===== config.mk =====
export PLATFORM = asap7
export DESIGN_NAME = regfile_write_arbiter
export DESIGN_NICKNAME = d
export VERILOG_FILES = /design/src/rtl/regfile_write_arbiter_pkg.sv /design/src/rtl/regfile_scoreboard.sv /design/src/rtl/regfile_write_arbiter.sv
export SDC_FILE = /design/constraint.sdc
export NUM_CORES = 1
export LEC_CHECK = 0
export ABC_CLOCK_PERIOD_IN_PS = 530
export BUFFER_PORTS_ARGS = -buffer_cell BUFx2_ASAP7_75t_R
export CAP_MARGIN = 40
export CORE_MARGIN = 1
export CORE_UTILIZATION = 23
export CORNER = WC
export DETAILED_ROUTE_END_ITERATION = 10
export PLACE_DENSITY = 0.57
export SLEW_MARGIN = 10
export SYNTH_ARGS = -nofsm -noshare
export SYNTH_HDL_FRONTEND = slang
export SYNTH_HIERARCHICAL = 1
export SYNTH_MINIMUM_KEEP_SIZE = 0
export SYNTH_SLANG_ARGS = --single-unit

===== constraint.sdc =====
# times in ps, capacitances in fF
create_clock -name clk -period 530 [get_ports clk]
set_clock_uncertainty 5 [all_clocks]
set_input_delay 53 -clock clk [delete_from_list [all_inputs] [get_ports clk]]
set_output_delay 53 -clock clk [all_outputs]
set_load 1 [all_outputs]

===== src/rtl/regfile_write_arbiter_pkg.sv =====
// Shared CPU definitions for the register-file write path.
// Holds the GPR geometry, the default debug starvation limit, and the
// types used between the arbiter, its write register and the scoreboard.
package regfile_write_arbiter_pkg;

    localparam int NUM_GPR            = 8;
    localparam int IDX_W              = 3;
    localparam int DATA_W             = 16;
    localparam int STARVE_W           = 3;
    localparam int DBG_STARVE_MAX_DEF = 4;

    typedef logic [IDX_W-1:0]  gpr_idx_t;
    typedef logic [DATA_W-1:0] gpr_data_t;

    // Registered register-file write port.
    typedef struct packed {
        logic      en;
        gpr_idx_t  idx;
        gpr_data_t data;
    } wr_req_t;

    // Source that won arbitration this cycle.
    typedef enum logic [1:0] {
        SRC_NONE,
        SRC_LD,
        SRC_EX,
        SRC_DBG
    } wr_src_e;

endpackage


===== src/rtl/regfile_scoreboard.sv =====
// GPR pending-write scoreboard.
// Ports:
//   clk, rst_n          clock, synchronous active-low reset
//   set_en, set_idx     mark a GPR as having a write in flight (issue)
//   clr_en, clr_idx     retire a GPR's pending write (ld/ex writeback)
//   flush               drop every pending bit and ignore this cycle's set
//   rd_src_idx/dst_idx  decode operand indices, rd_rc selects constant bank
//   pending             one bit per GPR
//   hz_src, hz_dst      operand hazards, only meaningful for the GPR bank
module regfile_scoreboard
    import regfile_write_arbiter_pkg::*;
(
    input  logic               clk,
    input  logic               rst_n,
    input  logic               set_en,
    input  logic [IDX_W-1:0]   set_idx,
    input  logic               clr_en,
    input  logic [IDX_W-1:0]   clr_idx,
    input  logic               flush,
    input  logic [IDX_W-1:0]   rd_src_idx,
    input  logic [IDX_W-1:0]   rd_dst_idx,
    input  logic               rd_rc,
    output logic [NUM_GPR-1:0] pending,
    output logic               hz_src,
    output logic               hz_dst
);

    logic [NUM_GPR-1:0] set_mask, clr_mask;

    always_comb begin
        set_mask = '0;
        clr_mask = '0;
        if (set_en) set_mask[set_idx] = 1'b1;
        if (clr_en) clr_mask[clr_idx] = 1'b1;
    end

    // Set is applied after clear so a same-cycle issue to the register being
    // retired keeps it pending (the new instruction still owes a write).
    always_ff @(posedge clk) begin
        if (!rst_n || flush) pending <= '0;
        else                 pending <= (pending & ~clr_mask) | set_mask;
    end

    assign hz_src = pending[rd_src_idx] & ~rd_rc;
    assign hz_dst = pending[rd_dst_idx] & ~rd_rc;

endmodule


===== src/rtl/regfile_write_arbiter.sv =====
// Register-file write arbiter.
// Three writers (load writeback, ALU writeback, debug loader) share the single
// GPR write port. Priority is ld > ex > dbg, except that debug is forced
// through after DBG_STARVE_MAX consecutive denied cycles. The winner is
// registered onto wr_en/wr_idx/wr_data one cycle later. A scoreboard tracks
// GPRs with writes in flight for decode hazard detection.
// Ports:
//   clk, rst_n                      clock, synchronous active-low reset
//   ld_*/ex_*/dbg_*                 valid/idx/data requests, ready = granted
//   iss_valid, iss_dst              issue of a GPR-writing instruction
//   flush                           pipeline flush
//   rd_src_idx, rd_dst_idx, rd_rc   decode operand lookup
//   hz_src, hz_dst                  operand hazards
//   wr_en, wr_idx, wr_data          registered register-file write port
//   pending                         scoreboard contents
module regfile_write_arbiter
    import regfile_write_arbiter_pkg::*;
#(
    parameter int DBG_STARVE_MAX = DBG_STARVE_MAX_DEF
) (
    input  logic               clk,
    input  logic               rst_n,
    input  logic               ld_valid,
    input  logic [IDX_W-1:0]   ld_idx,
    input  logic [DATA_W-1:0]  ld_data,
    output logic               ld_ready,
    input  logic               ex_valid,
    input  logic [IDX_W-1:0]   ex_idx,
    input  logic [DATA_W-1:0]  ex_data,
    output logic               ex_ready,
    input  logic               dbg_valid,
    input  logic [IDX_W-1:0]   dbg_idx,
    input  logic [DATA_W-1:0]  dbg_data,
    output logic               dbg_ready,
    input  logic               iss_valid,
    input  logic [IDX_W-1:0]   iss_dst,
    input  logic               flush,
    input  logic [IDX_W-1:0]   rd_src_idx,
    input  logic [IDX_W-1:0]   rd_dst_idx,
    input  logic               rd_rc,
    output logic               hz_src,
    output logic               hz_dst,
    output logic               wr_en,
    output logic [IDX_W-1:0]   wr_idx,
    output logic [DATA_W-1:0]  wr_data,
    output logic [NUM_GPR-1:0] pending
);

    logic [STARVE_W-1:0] starve_cnt;
    logic                dbg_force;
    wr_src_e             gnt_src;
    wr_req_t             wr_d, wr_q;

    // Compared at int width so a limit beyond the counter range never forces.
    assign dbg_force = dbg_valid && (int'(starve_cnt) == DBG_STARVE_MAX);

    // Readies are gated by rst_n so nothing is granted while in reset.
    // ex is squashed on flush: the flushed instruction must not retire.
    always_comb begin
        gnt_src = SRC_NONE;
        if (rst_n) begin
            if (dbg_force)             gnt_src = SRC_DBG;
            else if (ld_valid)         gnt_src = SRC_LD;
            else if (ex_valid && !flush) gnt_src = SRC_EX;
            else if (dbg_valid)        gnt_src = SRC_DBG;
        end
    end

    assign ld_ready  = (gnt_src == SRC_LD);
    assign ex_ready  = (gnt_src == SRC_EX);
    assign dbg_ready = (gnt_src == SRC_DBG);

    // idx/data hold their last value when idle; only wr_en drops.
    always_comb begin
        wr_d    = wr_q;
        wr_d.en = 1'b0;
        case (gnt_src)
            SRC_LD:  wr_d = '{en: 1'b1, idx: ld_idx,  data: ld_data};
            SRC_EX:  wr_d = '{en: 1'b1, idx: ex_idx,  data: ex_data};
            SRC_DBG: wr_d = '{en: 1'b1, idx: dbg_idx, data: dbg_data};
            default: ;
        endcase
    end

    always_ff @(posedge clk) begin
        if (!rst_n) wr_q <= '0;
        else        wr_q <= wr_d;
    end

    assign wr_en   = wr_q.en;
    assign wr_idx  = wr_q.idx;
    assign wr_data = wr_q.data;

    // Saturating count of consecutive cycles debug waited and lost.
    always_ff @(posedge clk) begin
        if (!rst_n || flush) begin
            starve_cnt <= '0;
        end else if (dbg_valid && !dbg_ready) begin
            if (starve_cnt != '1) starve_cnt <= starve_cnt + 1'b1;
        end else begin
            starve_cnt <= '0;
        end
    end

    // Only architectural writebacks retire scoreboard entries; debug writes
    // are outside the instruction stream.
    regfile_scoreboard u_sb (
        .clk        (clk),
        .rst_n      (rst_n),
        .set_en     (iss_valid),
        .set_idx    (iss_dst),
        .clr_en     (ld_ready | ex_ready),
        .clr_idx    (ld_ready ? ld_idx : ex_idx),
        .flush      (flush),
        .rd_src_idx (rd_src_idx),
        .rd_dst_idx (rd_dst_idx),
        .rd_rc      (rd_rc),
        .pending    (pending),
        .hz_src     (hz_src),
        .hz_dst     (hz_dst)
    );

endmodule


==> results of run 1 <==
-- power groups by stage --
stage	registers, mW	logic [mW]	clock network [mW]
final	0.0602	0.0353	0.0386
after global routing	0.0604	0.0374	0.0412
after CTS	0.0603	0.0354	0.0395
after detailed placement	0.0622	0.0353	0
after global placement	0.0622	0.0351	0
after floorplan	0.0619	0.0289	0
-- registers in the layout, summed over array words and instances (netlist names) --
name / flops
wr_idx: 3
u_sb/pending: 8
wr_en: 1
wr_data: 16
starve_cnt: 3
-- cells in the mapped netlist --
master	count	area share, %
INVx1	43	6.0
NAND2x1	34	9.4
DFFHQNx1	31	29
BUFx6f	26	12
OA211x2	25	9.2
AO21x1	20	5.5
AO32x1	16	5.9
OA21x2	14	4.5
AND2x2	12	3.3
OR3x1	12	3.3
BUFx2	7	1.6
NOR2x1	7	1.9
AOI21x1	6	2.2
AND3x1	3	0.83
AND4x2	3	1.1
AO221x1	3	1.4
INVx2	3	0.55
OAI21x1	2	0.74
AND2x4	1	0.46
AND3x2	1	0.32
OA22x2	1	0.46
OR2x2	1	0.28
OR3x2	1	0.32
-- worst max-delay path by stage --
| stage | end | slack (ps) |
|---|---|---|
| 6_report | u_sb/pending[7]$_SDFF_PP0_ | 17 |
| 5_1_grt | u_sb/pending[7]$_SDFF_PP0_ | 2 |
| 4_1_cts | dbg_ready | 0.3 |
| 3_5_place_dp | u_sb/pending[7]$_SDFF_PP0_ | 17 |
| 3_3_place_gp | u_sb/pending[7]$_SDFF_PP0_ | 25 |
| 2_1_floorplan | u_sb/pending[7]$_SDFF_PP0_ | 42 |
-- routing by layer --
layer	up-vias	wire, um
M7	-	0
M6	0	0
M5	0	45
M4	51	91
M3	197	349
M2	1350	319
M1	1082	-
-- final cells by class --
class,count,area (sq um),share of cell area [%]
Timing Repair Buffer,110,8.05,20.7
Clock buffer,8,0.816,2.10
Tap cell,86,2.51,6.46
Sequential cell,31,9.04,23.3
Multi-Input combinational cell,163,16.3,42.1
Inverter,46,2.06,5.30
-- timing repair --
action                                  CTS  global route
setup buffers                             0             1
gates resized for setup                   0             2
endpoints found under the setup margin    0             3
-- logic make-up (layout without fill, tap and decap cells) --
| family | count (synthesis) | after routing | synth area share (%) |
|---|---|---|---|
| AOI/OAI and AO/OA | 87 | 88 | 30.0 |
| and+or+nand+nor | 75 | 75 | 21.3 |
| buffers and inverters | 79 | 164 | 20.1 |
| DFF | 31 | 31 | 28.6 |
-- through the flow --
step | area, sq um | power (mW) | utilization, %
3_3_place_gp | 37.8 | 0.0973 | 27.9
3_5_place_dp | 37.8 | 0.0974 | 27.9
5_1_grt | 38.8 | 0.139 | 28.6
6_report | 38.8 | 0.134 | 28.6
4_1_cts | 38.6 | 0.135 | 28.5
2_1_floorplan | 31.6 | 0.0909 | -
-- critical path, stage by stage, from the launching register on --
cell and delay (ps):
DFFHQNx1 95, NAND2x1 24, OR3x2 59, AND2x4 42, NAND2x1 37, INVx2 27
AND2x2 34, AO21x1 50, AND2x2 42, AO21x1 31, OA21x2 27, NOR2x1 14
==> results.ini, run 1 <==
[sta]
setup_tns_ps = 0
drv_slew = 0
hold_ws_ps = 19.7
rsz0062_at_grt = false
period_share_pct = 96.8
setup_ws_ps = 16.9
hold_violations = 0
period_needed_ps = 513
slew_headroom_pct = 26.8
setup_violations = 0
tightest_slew_ps = 234
fmax_mhz = 1950

[drt]
avgViaCountPerCell = 6.04
drt_wl_total_um = 805
drc = 0
drt_iter0_markers = 72
wire_per_inst_um = 1.81
firstDrtPassIters = 4
vias = 2680
ant_nets = 0

[worst_hold_path]
min_from = iss_dst[2]
hold_class = in2reg
hold-path-endpoint = u_sb/pending[1]$_SDFF_PP0_
hold_path_depth = 3

[clock_network]
cts_hold_buf = 0
clk_latency_ps = 77
cts_root_buffer = BUFx4
clk_pin_slew_ps = 31
clk_path_buf_depth = 2
cts.sinks = 31
tritoncts = done
numCtsBuffers = 5
h-tree-depth = 2

[grt]
busiest_layer = M2
grt_max_degree = 33
grt-ovfl-total = 0
grt_pass1_vias = 2691
use_m4_pct = 2.52
grt_use_total_pct = 5.05
m2_usage_pct = 11.0
grt_pass1_wl_um = 1230
grtUsagem3_pct = 9.18

[power]
p_leak_nw = 457
p_sw_share_pct = 26.8
combPwrFrac_pct = 26.3
pwr-share-seq_pct = 44.9
intPower_uw = 97.7
p_clk_share_pct = 28.8
vdd_drop_max_uv = 1160
powerDensity_nw_per_um2 = 3460
switchingPower_uw = 35.9

[synthesis]
synth.avg_cell_area_sq_um = 0.116
syn-cell-area_sq_um = 31.6
synthesis.nets = 346
synth-seq-area-share_pct = 28.6
ys_types = 23
synth_cells = 272
ys_ff_latch = 31
yosysWarnings = 33

[setup_path]
cp_data_required_time_ps = 580
critPathMaxFanout = 13
startpoint_type = register
r2r_start = starve_cnt[1]$_SDFFE_PP0P_
startpoint = starve_cnt[1]$_SDFFE_PP0P_
crit_arrival_ps = 563
r2r_slack_ps = 17
criticalPathCategory = reg2reg
r2r_cells = 11
cp-end-kind = register
r2r_end = u_sb/pending[7]$_SDFF_PP0_

[flow_run]
max_cap_violations = 0

[floorplan]
die_area_sq_um = 188
die_w_um = 13.7
io_pins = 107
rows = 43
die_y_um = 13.7
initial_core_util_pct = 23.3
coreArea_sq_um = 135

[final_layout]
n_antenna_cell = 0
n_fill_cell = 657
mostFrequentLayoutCell = BUFx2
drive_above_1_share_pct = 50.3
final_net_count = 431
area_growth_pct = 22.7
final_cell_mix = 109 x BUFx2, 43 x INVx1, 34 x NAND2x1
final_cells = 444

[place]
pre_cts_ws_ps = 16.9
detailed_place_hpwl_um = 635
gp_congestion = 0.547
post-place-cells = 434
portBuffers = 106

[status]
status = finished clean

(Power assumes the default switching activity.)
==> inputs of run 2 (changes only) <==
--- a/config.mk
+++ b/config.mk
@@ -13,6 +13,7 @@
 export CORNER = WC
 export DETAILED_ROUTE_END_ITERATION = 10
 export PLACE_DENSITY = 0.57
+export REMOVE_ABC_BUFFERS = 1
 export SLEW_MARGIN = 10
 export SYNTH_ARGS = -nofsm -noshare
 export SYNTH_HDL_FRONTEND = slang
==> run 2 against run 1 <==
  * The flow now finishes with violations (setup timing)
  * Via count shrank 1.0%
  * Sequential share of layout area stayed put
  * Die area unchanged
  * Clock-buffer cell count decreased by 1
  * Total power is 1.5% higher
  * Combinational power about the same
  * Largest power group unchanged
==> results.ini, run 2 (same netlist as run 1, synthesis figures left out) <==
[clock_network]
numCtsBuffers = 5  ; unchanged
clk_pin_slew_ps = 29  ; -2 ps
cts_root_buffer = BUFx4
h-tree-depth = 2  ; unchanged
cts.sinks = 31  ; unchanged
clk_path_buf_depth = 2  ; unchanged
tritoncts = done
clk_latency_ps = 78  ; about the same

[floorplan]
die_y_um = 13.7  ; unchanged
die_w_um = 13.7  ; unchanged
rows = 43  ; unchanged
io_pins = 107  ; unchanged
die_area_sq_um = 188  ; unchanged
initial_core_util_pct = 23.3  ; unchanged
coreArea_sq_um = 135  ; unchanged

[setup_path]
r2r_cells = 11  ; unchanged
r2r_slack_ps = 20  ; +3 ps
cp-end-kind = primary output
r2r_end = u_sb/pending[7]$_SDFF_PP0_
startpoint_type = register
crit_arrival_ps = 476  ; -87 ps
r2r_start = starve_cnt[1]$_SDFFE_PP0P_
critPathMaxFanout = 20  ; +7
criticalPathCategory = reg2out
cp_data_required_time_ps = 472  ; -108 ps

[final_layout]
final_net_count = 431  ; unchanged
drive_above_1_share_pct = 50.4  ; +0.14 points
final_cells = 443  ; -0.23%
post-route-util_pct = 28.6  ; unchanged
area_growth_pct = 22.7  ; unchanged
largest_reg_flops = 16  ; unchanged
n_antenna_cell = 0  ; unchanged
final_cell_mix = 109 x BUFx2, 43 x INVx1, 34 x NAND2x1
mostFrequentLayoutCell = BUFx2
final_area_sq_um = 38.8  ; unchanged

[sta]
setup_violations = 1  ; +1
rsz0062_at_grt = true
fmax_mhz = 1870  ; -3.9%
setup_tns_ps = -4.06  ; -4.06 ps
setup_ws_ps = -4.06  ; -21.0 ps
slew_headroom_pct = 36.4  ; +9.5 points
drv_slew = 0  ; unchanged
period_share_pct = 101  ; +4.0 points
tightest_slew_ps = 204  ; -30.5 ps
period_needed_ps = 534  ; +21.0 ps
hold_violations = 0  ; unchanged

[drt]
vias = 2652  ; -1.0%
m4_length_um = 51  ; -44%
wire_per_inst_um = 1.83  ; +0.97%
drc = 0  ; unchanged
avgViaCountPerCell = 5.99  ; -0.82%
routedLengthm2_um = 307  ; -3.8%
ant_nets = 0  ; unchanged
firstDrtPassIters = 3  ; -1
drt_iter0_markers = 60  ; -17%
routed-wl-m3_um = 369  ; +5.7%
drt_wl_total_um = 811  ; +0.75%

[power]
p_leak_nw = 459  ; +0.43%
vdd_drop_max_uv = 905  ; -22%
powerDensity_nw_per_um2 = 3510  ; +1.5%

[place]
post-place-cells = 435  ; +0.23%
detailed_place_hpwl_um = 656  ; +3.3%
placed_area_sq_um = 37.9  ; +0.31%
pre_cts_ws_ps = 18.1  ; +1.29 ps
portBuffers = 106  ; unchanged
gp_congestion = 0.567  ; +3.7%

[status]
status = finished with violations
violations = setup timing

[flow_run]
max_cap_violations = 0  ; unchanged

[grt]
grt_pass1_vias = 2715  ; +0.89%
grt_use_total_pct = 5.28  ; +0.23 points
grt_max_degree = 33  ; unchanged
grt_pass1_wl_um = 1260  ; +2.8%
grt-ovfl-total = 0  ; unchanged

[worst_hold_path]
hold_class = in2reg
min_from = iss_dst[2]
hold_path_depth = 3  ; unchanged
hold-path-endpoint = u_sb/pending[3]$_SDFF_PP0_

run 2: cell count changes in the layout (fill, tap and decap cells not counted), sizes merged:
cell   delta
OAI21     -1
run 2: critical path: stages (launching register included):
cell and delay [ps]:
DFFHQNx1 96, NAND2x1 34, OR3x2 35, BUFx2 52
OAI21x1 86, AND2x2 60, BUFx2 31
run 2: power by group:
part | switching [mW] | leakage [nW] | internal (mW)
sequential | 0.00204 | 84.0 | 0.0581
clock | 0.0186 | 14.4 | 0.0221
combinational | 0.0154 | 361 | 0.0196
run 2: repair_timing:
item	CTS	global route
gates cloned	0	0
resized for setup	0	1
setup endpoints to repair	1	3
setup buffers	0	1
hold buffers	0	0
run 2: worst max path at each step:
| stage | start | to | depth (start not counted) |
|---|---|---|---|
| 4_1_cts | starve_cnt[1]$_SDFFE_PP0P_ | dbg_ready | 6 |
| 3_5_place_dp | starve_cnt[1]$_SDFFE_PP0P_ | u_sb/pending[7]$_SDFF_PP0_ | 11 |
| 5_1_grt | starve_cnt[0]$_SDFFE_PP0P_ | dbg_ready | 6 |
| 3_3_place_gp | starve_cnt[1]$_SDFFE_PP0P_ | u_sb/pending[7]$_SDFF_PP0_ | 11 |
| 6_report | starve_cnt[0]$_SDFFE_PP0P_ | dbg_ready | 6 |
| 2_1_floorplan | starve_cnt[1]$_SDFFE_PP0P_ | u_sb/pending[7]$_SDFF_PP0_ | 11 |
run 2: metrics by stage:
stage | hold WS [ps] | power (mW)
final | 18.3 | 0.136
after global placement | 94.8 | 0.0974
after global routing | 13.7 | 0.142
after floorplan | 55.6 | 0.0817
after detailed placement | 94.0 | 0.0975
after CTS | 15.4 | 0.138
run 2: layout make-up:
| type | instances | area [sq um] |
|---|---|---|
| inverter | 46 | 2.06 |
| sequential | 31 | 9.04 |
| multi-input combinational | 162 | 16.2 |
| tap | 86 | 2.51 |
| clock buffer | 7 | 0.831 |
| fill | 687 | 96.6 |
| timing repair buffer | 111 | 8.15 |
run 2: per-layer routing:
metal	track usage [%]	share of wire [%]	vias up
M7	0	0	-
M6	0	0	0
M5	3.87	10	0
M4	1.56	6.3	85
M3	10.1	45	172
M2	10.5	38	1316
M1	-	-	1079
==> inputs of run 3 (changes only) <==
--- a/config.mk
+++ b/config.mk
@@ -9,10 +9,10 @@
 export BUFFER_PORTS_ARGS = -buffer_cell BUFx2_ASAP7_75t_R
 export CAP_MARGIN = 40
 export CORE_MARGIN = 1
-export CORE_UTILIZATION = 23
+export CORE_UTILIZATION = 49
 export CORNER = WC
 export DETAILED_ROUTE_END_ITERATION = 10
-export PLACE_DENSITY = 0.57
+export PLACE_DENSITY = 0.93
 export REMOVE_ABC_BUFFERS = 1
 export SLEW_MARGIN = 10
 export SYNTH_ARGS = -nofsm -noshare
==> run 3 against run 2 <==
  * The run now ends clean
  * Routed wire length down 9.6%
  * Register-to-register slack better by 8 ps
  * Core utilization up 33 points
  * Flip-flop and latch count unchanged
  * Final area down 1.1%
  * Sequential power about the same
  * Largest cell class unchanged
  * Largest power group unchanged
==> results.ini, run 3 (same netlist as run 1, synthesis figures left out) <==
[status]
status = finished clean

[setup_path]
startpoint_type = register
path_delay_family = buffers and inverters
path_common_cell = BUFx2
crit_chain = NAND2x1 -> OR3x2 -> BUFx2 -> AND4x2 -> BUFx3 -> BUFx2
r2r_end = u_sb/pending[7]$_SDFF_PP0_
r2r_cells = 11  ; unchanged
crit_arrival_ps = 448  ; -28 ps
cp_slowest_stage_delay_ps = 102  ; +6 ps
cp_num_buf_inv = 3  ; +1
cp-end-kind = primary output
cp_data_required_time_ps = 472  ; about the same
critPathMaxFanout = 13  ; -35%
criticalPathCategory = reg2out
crit_slowest_cell = DFFHQNx1
r2r_slack_ps = 28  ; +8 ps
r2r_start = starve_cnt[1]$_SDFFE_PP0P_

[sta]
setup_tns_ps = 0  ; +4.06 ps
period_needed_ps = 506  ; -28.1 ps
rsz0062_at_grt = false
tightest_slew_ps = 217  ; +13.7 ps
hold_violations = 0  ; unchanged
period_share_pct = 95.5  ; -5.3 points
setup_ws_ps = 24.0  ; +28.1 ps
drv_slew = 0  ; unchanged
setup_violations = 0  ; -1
slew_headroom_pct = 32.1  ; -4.3 points
fmax_mhz = 1980  ; +5.6%

[floorplan]
coreArea_sq_um = 62.6  ; -54%
io_pins = 107  ; unchanged
die_w_um = 10.0  ; -27%
initial_core_util_pct = 50.5  ; +27 points
die_y_um = 10.0  ; -27%
die_area_sq_um = 101  ; -47%
rows = 29  ; -33%

[drt]
wire_per_inst_um = 1.75  ; -4.2%
routedLengthm2_um = 224  ; -27%
avgViaCountPerCell = 6.40  ; +6.9%
drc = 0  ; unchanged
m4_length_um = 79  ; +55%
vias = 2674  ; +0.83%
routed-wl-m3_um = 329  ; -11%
drt_iter0_markers = 63  ; +5.0%
firstDrtPassIters = 4  ; +1
ant_nets = 0  ; unchanged
drt_wl_total_um = 733  ; -9.6%

[flow_run]
max_cap_violations = 0  ; unchanged

[place]
placed_area_sq_um = 37.0  ; -2.3%
gp_congestion = 0.576  ; +1.6%
portBuffers = 106  ; unchanged
detailed_place_hpwl_um = 588  ; -10%
pre_cts_ws_ps = 18.5  ; +0.330 ps

[clock_network]
tritoncts = done
cts_hold_buf = 0  ; unchanged
clk_pin_slew_ps = 46  ; +17 ps
clk_path_buf_depth = 2  ; unchanged
h-tree-depth = 2  ; unchanged
cts_root_buffer = BUFx2
cts.sinks = 31  ; unchanged
numCtsBuffers = 5  ; unchanged
clk_latency_ps = 75  ; -3 ps

[final_layout]
final_area_sq_um = 38.4  ; -1.1%
area_growth_pct = 21.4
mostFrequentLayoutCell = BUFx2
final_cell_mix = 116 x BUFx2, 43 x INVx1, 33 x NAND2x1
largest_reg_flops = 16  ; unchanged
final_net_count = 433  ; +0.46%
drive_above_1_share_pct = 50.8  ; +0.41 points
n_antenna_cell = 0  ; unchanged

[grt]
grt_pass1_wl_um = 1120  ; -11%
grt_max_degree = 32  ; -3.0%
grt-ovfl-total = 0  ; unchanged
grt_use_total_pct = 8.85  ; +3.6 points
grt_pass1_vias = 2718  ; +0.11%

[worst_hold_path]
hold_class = in2reg
hold-path-endpoint = u_sb/pending[0]$_SDFF_PP0_
min_from = iss_dst[2]
hold_path_depth = 3  ; unchanged

[power]
powerDensity_nw_per_um2 = 3710  ; +5.6%
vdd_drop_max_uv = 1610  ; +78%
p_leak_nw = 465  ; +1.3%
finalPower_uw = 142  ; +4.5%

[run 3: final cells by class]
| type | count | area, sq um |
|---|---|---|
| fillers | 364 | 24.2 |
| multi-input cells | 163 | 16.4 |
| flip-flops and latches | 31 | 9.04 |
| repair buffers | 112 | 8.18 |
| inverters | 46 | 2.06 |
| well taps | 58 | 1.69 |
| clock buffers | 8 | 1.04 |
[run 3: worst min-delay path: stages]
cell and delay, ps:
BUFx2 27, OR3x1 27, AOI21x1 14
[run 3: timing repair]
action	CTS	global route
resized for setup	0	2
setup buffers	0	2
hold endpoints to repair	0	0
setup endpoints to repair	0	3
[run 3: stage by stage]
| stage | instances | hold WS, ps | util, % |
|---|---|---|---|
| floorplan | 239 | 55.6 | - |
| global placement | 407 | 92.6 | 59.2 |
| detailed placement | 407 | 95.3 | 59.2 |
| CTS | 415 | 12.8 | 60.8 |
| global route | 418 | 10.8 | 61.3 |
| finish | 418 | 14.3 | 61.3 |
[run 3: report_power, final]
| group | internal (mW) | total [mW] | switching, mW |
|---|---|---|---|
| Sequential | 0.0577 | 0.0599 | 0.00203 |
| Clock | 0.0276 | 0.0470 | 0.0194 |
| Combinational | 0.0197 | 0.0354 | 0.0153 |
[run 3: worst max path at each step]
| stage | start | to | slack, ps | cells past startpoint |
|---|---|---|---|---|
| after global routing | starve_cnt[1]$_SDFFE_PP0P_ | ex_ready | 7 | 6 |
| final | starve_cnt[1]$_SDFFE_PP0P_ | ex_ready | 24 | 6 |
| after CTS | starve_cnt[1]$_SDFFE_PP0P_ | dbg_ready | 3 | 6 |
| after global placement | starve_cnt[1]$_SDFFE_PP0P_ | u_sb/pending[7]$_SDFF_PP0_ | 31 | 11 |
| after floorplan | starve_cnt[1]$_SDFFE_PP0P_ | u_sb/pending[7]$_SDFF_PP0_ | 14 | 11 |
| after detailed placement | starve_cnt[1]$_SDFFE_PP0P_ | u_sb/pending[7]$_SDFF_PP0_ | 18 | 11 |
[run 3: metal layers]
layer	global-route usage (%)	vias to the layer above	share of wire, %
M3	16.8	221	45
M5	7.70	2	14
M1	-	1086	-
M7	0	-	0
M2	15.6	1277	31
M6	0	0	0
M4	3.71	88	11
